## src/rtl/seven_seg_mux.sv

```systemverilog
// Multiplexed common-anode seven-segment driver with a built-in scan prescaler and PWM brightness.
// Display values are double-buffered and change only on a frame boundary, so a frame never tears.
module seven_seg_mux #(
   parameter int DIGITS   = 4,
   parameter int PRESCALE = 1024,
   parameter int BRIGHT_W = 3
) (
   input  logic                  clk,
   input  logic                  reset_n,
   input  logic [4*DIGITS-1:0]   value,
   input  logic [DIGITS-1:0]     dp,
   input  logic [DIGITS-1:0]     blank,
   input  logic                  load,
   input  logic [BRIGHT_W-1:0]   brightness,
   output logic [7:0]            seg,
   output logic [DIGITS-1:0]     an
);

   localparam int PRE_W = (PRESCALE > 1) ? $clog2(PRESCALE) : 1;
   localparam int DIG_W = (DIGITS > 1) ? $clog2(DIGITS) : 1;
   localparam logic [PRE_W-1:0]    PRE_LAST   = PRE_W'(PRESCALE - 1);
   localparam logic [DIG_W-1:0]    DIG_LAST   = DIG_W'(DIGITS - 1);
   localparam logic [BRIGHT_W-1:0] PHASE_LAST = '1;

   function automatic logic [6:0] hex7(input logic [3:0] nib);
      logic [6:0] s;
      case (nib)
         4'h0:    s = 7'h40;
         4'h1:    s = 7'h79;
         4'h2:    s = 7'h24;
         4'h3:    s = 7'h30;
         4'h4:    s = 7'h19;
         4'h5:    s = 7'h12;
         4'h6:    s = 7'h02;
         4'h7:    s = 7'h78;
         4'h8:    s = 7'h00;
         4'h9:    s = 7'h10;
         4'hA:    s = 7'h08;
         4'hB:    s = 7'h03;
         4'hC:    s = 7'h46;
         4'hD:    s = 7'h21;
         4'hE:    s = 7'h06;
         default: s = 7'h0E;
      endcase
      return s;
   endfunction

   // Scan timing state
   logic [PRE_W-1:0]    pre_cnt_q, pre_cnt_d;
   logic [BRIGHT_W-1:0] phase_q, phase_d;
   logic [DIG_W-1:0]    digit_q, digit_d;

   // Pending (written by load) and shadow (displayed) buffers
   logic [4*DIGITS-1:0] pend_value_q, pend_value_d;
   logic [DIGITS-1:0]   pend_dp_q, pend_dp_d;
   logic [DIGITS-1:0]   pend_blank_q, pend_blank_d;
   logic                pend_valid_q, pend_valid_d;
   logic [4*DIGITS-1:0] shd_value_q, shd_value_d;
   logic [DIGITS-1:0]   shd_dp_q, shd_dp_d;
   logic [DIGITS-1:0]   shd_blank_q, shd_blank_d;

   logic [7:0]          seg_q, seg_d;
   logic [DIGITS-1:0]   an_q, an_d;

   logic                tick;
   logic                slot_end;
   logic                frame_end;
   logic                lit;
   logic [3:0]          cur_nib;
   logic [3:0]          nib_arr [DIGITS];

   genvar gi;
   generate
      for (gi = 0; gi < DIGITS; gi++) begin : g_nib
         assign nib_arr[gi] = shd_value_q[gi*4 +: 4];
      end
   endgenerate

   always_comb begin
      tick      = (pre_cnt_q == PRE_LAST);
      slot_end  = tick && (phase_q == PHASE_LAST);
      frame_end = slot_end && (digit_q == DIG_LAST);

      pre_cnt_d = tick ? '0 : pre_cnt_q + 1'b1;
      phase_d   = tick ? phase_q + 1'b1 : phase_q;
      digit_d   = digit_q;
      if (slot_end) begin
         digit_d = (digit_q == DIG_LAST) ? '0 : digit_q + 1'b1;
      end
   end

   // A load on the frame-boundary tick is newer than anything pending, so it goes straight to shadow.
   always_comb begin
      pend_value_d = pend_value_q;
      pend_dp_d    = pend_dp_q;
      pend_blank_d = pend_blank_q;
      pend_valid_d = pend_valid_q;
      shd_value_d  = shd_value_q;
      shd_dp_d     = shd_dp_q;
      shd_blank_d  = shd_blank_q;

      if (frame_end) begin
         pend_valid_d = 1'b0;
         if (load) begin
            shd_value_d = value;
            shd_dp_d    = dp;
            shd_blank_d = blank;
         end else if (pend_valid_q) begin
            shd_value_d = pend_value_q;
            shd_dp_d    = pend_dp_q;
            shd_blank_d = pend_blank_q;
         end
      end else if (load) begin
         pend_value_d = value;
         pend_dp_d    = dp;
         pend_blank_d = blank;
         pend_valid_d = 1'b1;
      end
   end

   always_comb begin
      cur_nib = nib_arr[digit_q];
      lit     = (phase_q < brightness) && !shd_blank_q[digit_q];
      seg_d   = 8'hFF;
      an_d    = '1;
      if (lit) begin
         seg_d = {~shd_dp_q[digit_q], hex7(cur_nib)};
         an_d  = ~(DIGITS'(1) << digit_q);
      end
   end

   always_ff @(posedge clk or negedge reset_n) begin
      if (!reset_n) begin
         pre_cnt_q    <= '0;
         phase_q      <= '0;
         digit_q      <= '0;
         pend_value_q <= '0;
         pend_dp_q    <= '0;
         pend_blank_q <= '0;
         pend_valid_q <= 1'b0;
         shd_value_q  <= '0;
         shd_dp_q     <= '0;
         shd_blank_q  <= '1;
         seg_q        <= 8'hFF;
         an_q         <= '1;
      end else begin
         pre_cnt_q    <= pre_cnt_d;
         phase_q      <= phase_d;
         digit_q      <= digit_d;
         pend_value_q <= pend_value_d;
         pend_dp_q    <= pend_dp_d;
         pend_blank_q <= pend_blank_d;
         pend_valid_q <= pend_valid_d;
         shd_value_q  <= shd_value_d;
         shd_dp_q     <= shd_dp_d;
         shd_blank_q  <= shd_blank_d;
         seg_q        <= seg_d;
         an_q         <= an_d;
      end
   end

   assign seg = seg_q;
   assign an  = an_q;

endmodule

```

## config.mk

```make
export PLATFORM = ihp-sg13g2
export DESIGN_NAME = seven_seg_mux
export DESIGN_NICKNAME = d
export VERILOG_FILES = /design/src/rtl/seven_seg_mux.sv
export SDC_FILE = /design/constraint.sdc
export NUM_CORES = 1
export LEC_CHECK = 0
export ABC_CLOCK_PERIOD_IN_PS = 1100
export BUFFER_PORTS_ARGS = -buffer_cell sg13g2_buf_4
export CAP_MARGIN = 5
export CORE_ASPECT_RATIO = 1.2
export CORE_MARGIN = 20
export CORE_UTILIZATION = 35
export CTS_CLUSTER_DIAMETER = 200
export DETAILED_ROUTE_END_ITERATION = 8
export SLEW_MARGIN = 10
export SYNTH_ARGS = -nofsm -noshare
export SYNTH_HDL_FRONTEND = slang
export SYNTH_SLANG_ARGS = --single-unit
```

## constraint.sdc

```tcl
create_clock -name clk -period 1.1 [get_ports clk]
set_clock_uncertainty 0.15 [all_clocks]
set_input_delay 0.22 -clock clk [delete_from_list [all_inputs] [get_ports clk]]
set_output_delay 0.22 -clock clk [all_outputs]
set_load 0.05 [all_outputs]
```

==> metrics <==
Final Hold Fails=0; xor/xnor cell area share of the yosys netlist=3.175%; Leak=610.3 nW; PortBufs=41; unrepaired setup endpoints after global routing=yes; CTS buffer count=17; worst rel slew slack=91.45%; synth warn=1; Final min period=1.272 ns; Setup CP Type=flip-flop to flip-flop; CTS tree=built; largest cells by area after synthesis=dfrbpq_1 (58%), mux2_1 (19%), mux4_1 (3.6%); maxcap violations=0; gr usage total=4.994%; Tot Pwr=7.409 mW; H-tree Lvls=4; FF-to-FF path depth=7; max-fanout violation count=1; CP endpoint=pend_value_q[8]; most common cell after layout, fill and taps aside=mux2_1; drt drc=0; nets=468; FF-to-FF End=pend_value_q[8]; Slew @ Worst Pin=0.2144 ns; fin util=53.22%; Power per Cell Area=788.8 nW/um^2; Post-synth top flop=dfrbpq_1; Reg2Reg Launch Point=pre_cnt_q[3]; Seq/Total Area, Yosys=58.16%; share of cells above drive strength 1=30.38%; largest fanout on the critical path=8; Iter 0 DRT Violations=95; Core Rows=38; clock slew at reported path FFs=0.03 ns; fin. max-slew vios=0; Worst-Skew Late Latency=0.30 ns; Net Count, Synth=305; n_taps=0; final WL=10.83 mm; area leader, netlist=dfrbpq_1; register bit count reported by yosys=76; Avg Cell Area, Syn=23.28 sq um; Root Driver=buf_8; die area=30,750 sq um; initial antenna violation count=0; final setup margin=-0.1716 ns; FF-to-FF setup slack=-0.17 ns; fin crit share=115.6%; FMAX=786.4 MHz; post-synthesis instance total=275; multiplexer share of the synthesized area=22.85%; first-pass GRT wire length=17.01 mm; IO Pins=42; most frequent cells in the layout=mux2_1 (68), dfrbpq_1 (67), buf_1 (56); Area growth syn-to-layout=46.74%; failing checks=max-fanout violations, negative setup slack; Max VDD drop=10.38 mV; core area=17,650 sq um; Die Height=188.1 um; Max Buffers Root-to-Sink=2; largest family of logic cells by synthesized area=multiplexers; vias in the first global route=2,700; die width=163.5 um; wire length per cell=24.02 um; setup violators final=64; complex-gate fraction of the synthesized area=3.231%; Synth top area share=58.16%; area share of and/or/nand/nor cells after synthesis=7.795%; worst path required time=1.13 ns; Placed Cells=370; vias per cell=5.579; launch point of the worst path=pre_cnt_q[3]; pin count of the biggest net entering global routing=17; outcome=finished, violations left; Netlist Area Pre-Place=6401 sq um; detailed-route via count=2,516; DRT Pass-1 Iters=4; CP Capture Type=flip-flop; CP Launch Type=flip-flop; Arr. time, crit path=1.30 ns; # diodes=0; Antenna Nets Post-Route=0; Hold Crit Class=input pin to flip-flop; Post-Layout Cell Count=451; Placer Congestion=0.4820; Sink Count=76; Synth cell types=27; GRT overflow=0; Starting Density=36.27%; HPWL Detailed=7.855 mm
==> repair_timing <==
item	in CTS	in global routing
pin swaps	7	17
gates resized for setup	21	39
setup buffers	14	13
hold buffers	25	0
endpoints found under the setup margin	65	68
endpoints found under the hold margin	26	0
==> stage by stage <==
stage	hold WS [ns]	TNS (ns)	instance area (sq um)	setup WS, ns
3_3_place_gp	0.1465	-7.479	7539	-0.1790
2_1_floorplan	0.1006	-5.642	6535	-0.1295
5_1_grt	0.08083	-14.09	9393	-0.2675
3_5_place_dp	0.1604	-9.248	7539	-0.2095
6_report	0.09019	-8.468	9393	-0.1716
4_1_cts	0.09631	-6.905	9047	-0.1397
==> cell type report <==
class	instances	area, sq um
sequential	76	3739
timing repair buffer	158	2192
clock buffer	28	829.2
inverter	22	121.6
multi-input combinational	163	2489
clock inverter	4	21.77
fill	905	8257
==> synth_stat cells (2+ instances only) <==
master / n
a21oi_1: 2
a221oi_1: 5
and2_1: 2
buf_1: 5
buf_2: 3
buf_4: 2
buf_8: 4
dfrbpq_1: 76
inv_1: 22
mux2_1: 68
mux4_1: 6
nand2_1: 9
nand2b_1: 11
nand3_1: 7
nand4_1: 4
nor2_1: 4
nor2b_1: 5
nor3_1: 9
o21ai_1: 10
or2_1: 2
xnor2_1: 11
xor2_1: 3
==> state kept, by name (all words and copies together), names as in the netlist <==
signal	flops
shd_dp_q	4
pend_dp_q	4
shd_value_q	16
seg	8
digit_q	2
pend_valid_q	1
pend_value_q	16
shd_blank_q	4
an	4
pre_cnt_q	10
pend_blank_q	4
phase_q	3
==> worst max-delay path, stage by stage (launching register included) <==
cell and delay, ns:
dfrbpq_2 0.18, nand4_1 0.13, buf_2 0.12, nor2_2 0.06, buf_2 0.10, a21oi_2 0.14, buf_8 0.13, mux2_1 0.14
==> routing by layer <==
layer	global-route usage, %	routed length (um)	vias up
Metal1	-	-	1365
Metal2	12.97	6105	1115
Metal3	7.558	4566	36
Metal4	0	161	0
Metal5	0	0	-
==> kinds of logic after synthesis <==
family                    count (synthesis)
DFF                                      76
muxes                                    74
and+or+nand+nor                          56
buffers and inverters                    36
AOI/OAI and AO/OA                        19
xor gates and xnor gates                 14
==> worst min-delay path by stage <==
stage / from / endpoint / depth (start not counted)
after global placement: pend_valid_q / pend_valid_q / 2
after global routing: load / pend_valid_q / 4
after floorplan: pre_cnt_q[0] / pre_cnt_q[0] / 1
after CTS: load / pend_valid_q / 4
after detailed placement: pend_value_q[3] / pend_value_q[3] / 1
final: load / pend_valid_q / 4
==> report_power, final <==
part,internal (mW),switching [mW],total [mW]
clock network,2.30,0.928,3.23
registers,3.80,0.0269,3.83
logic,0.236,0.121,0.357
No activity file was read; power rests on OpenSTA's default activity.
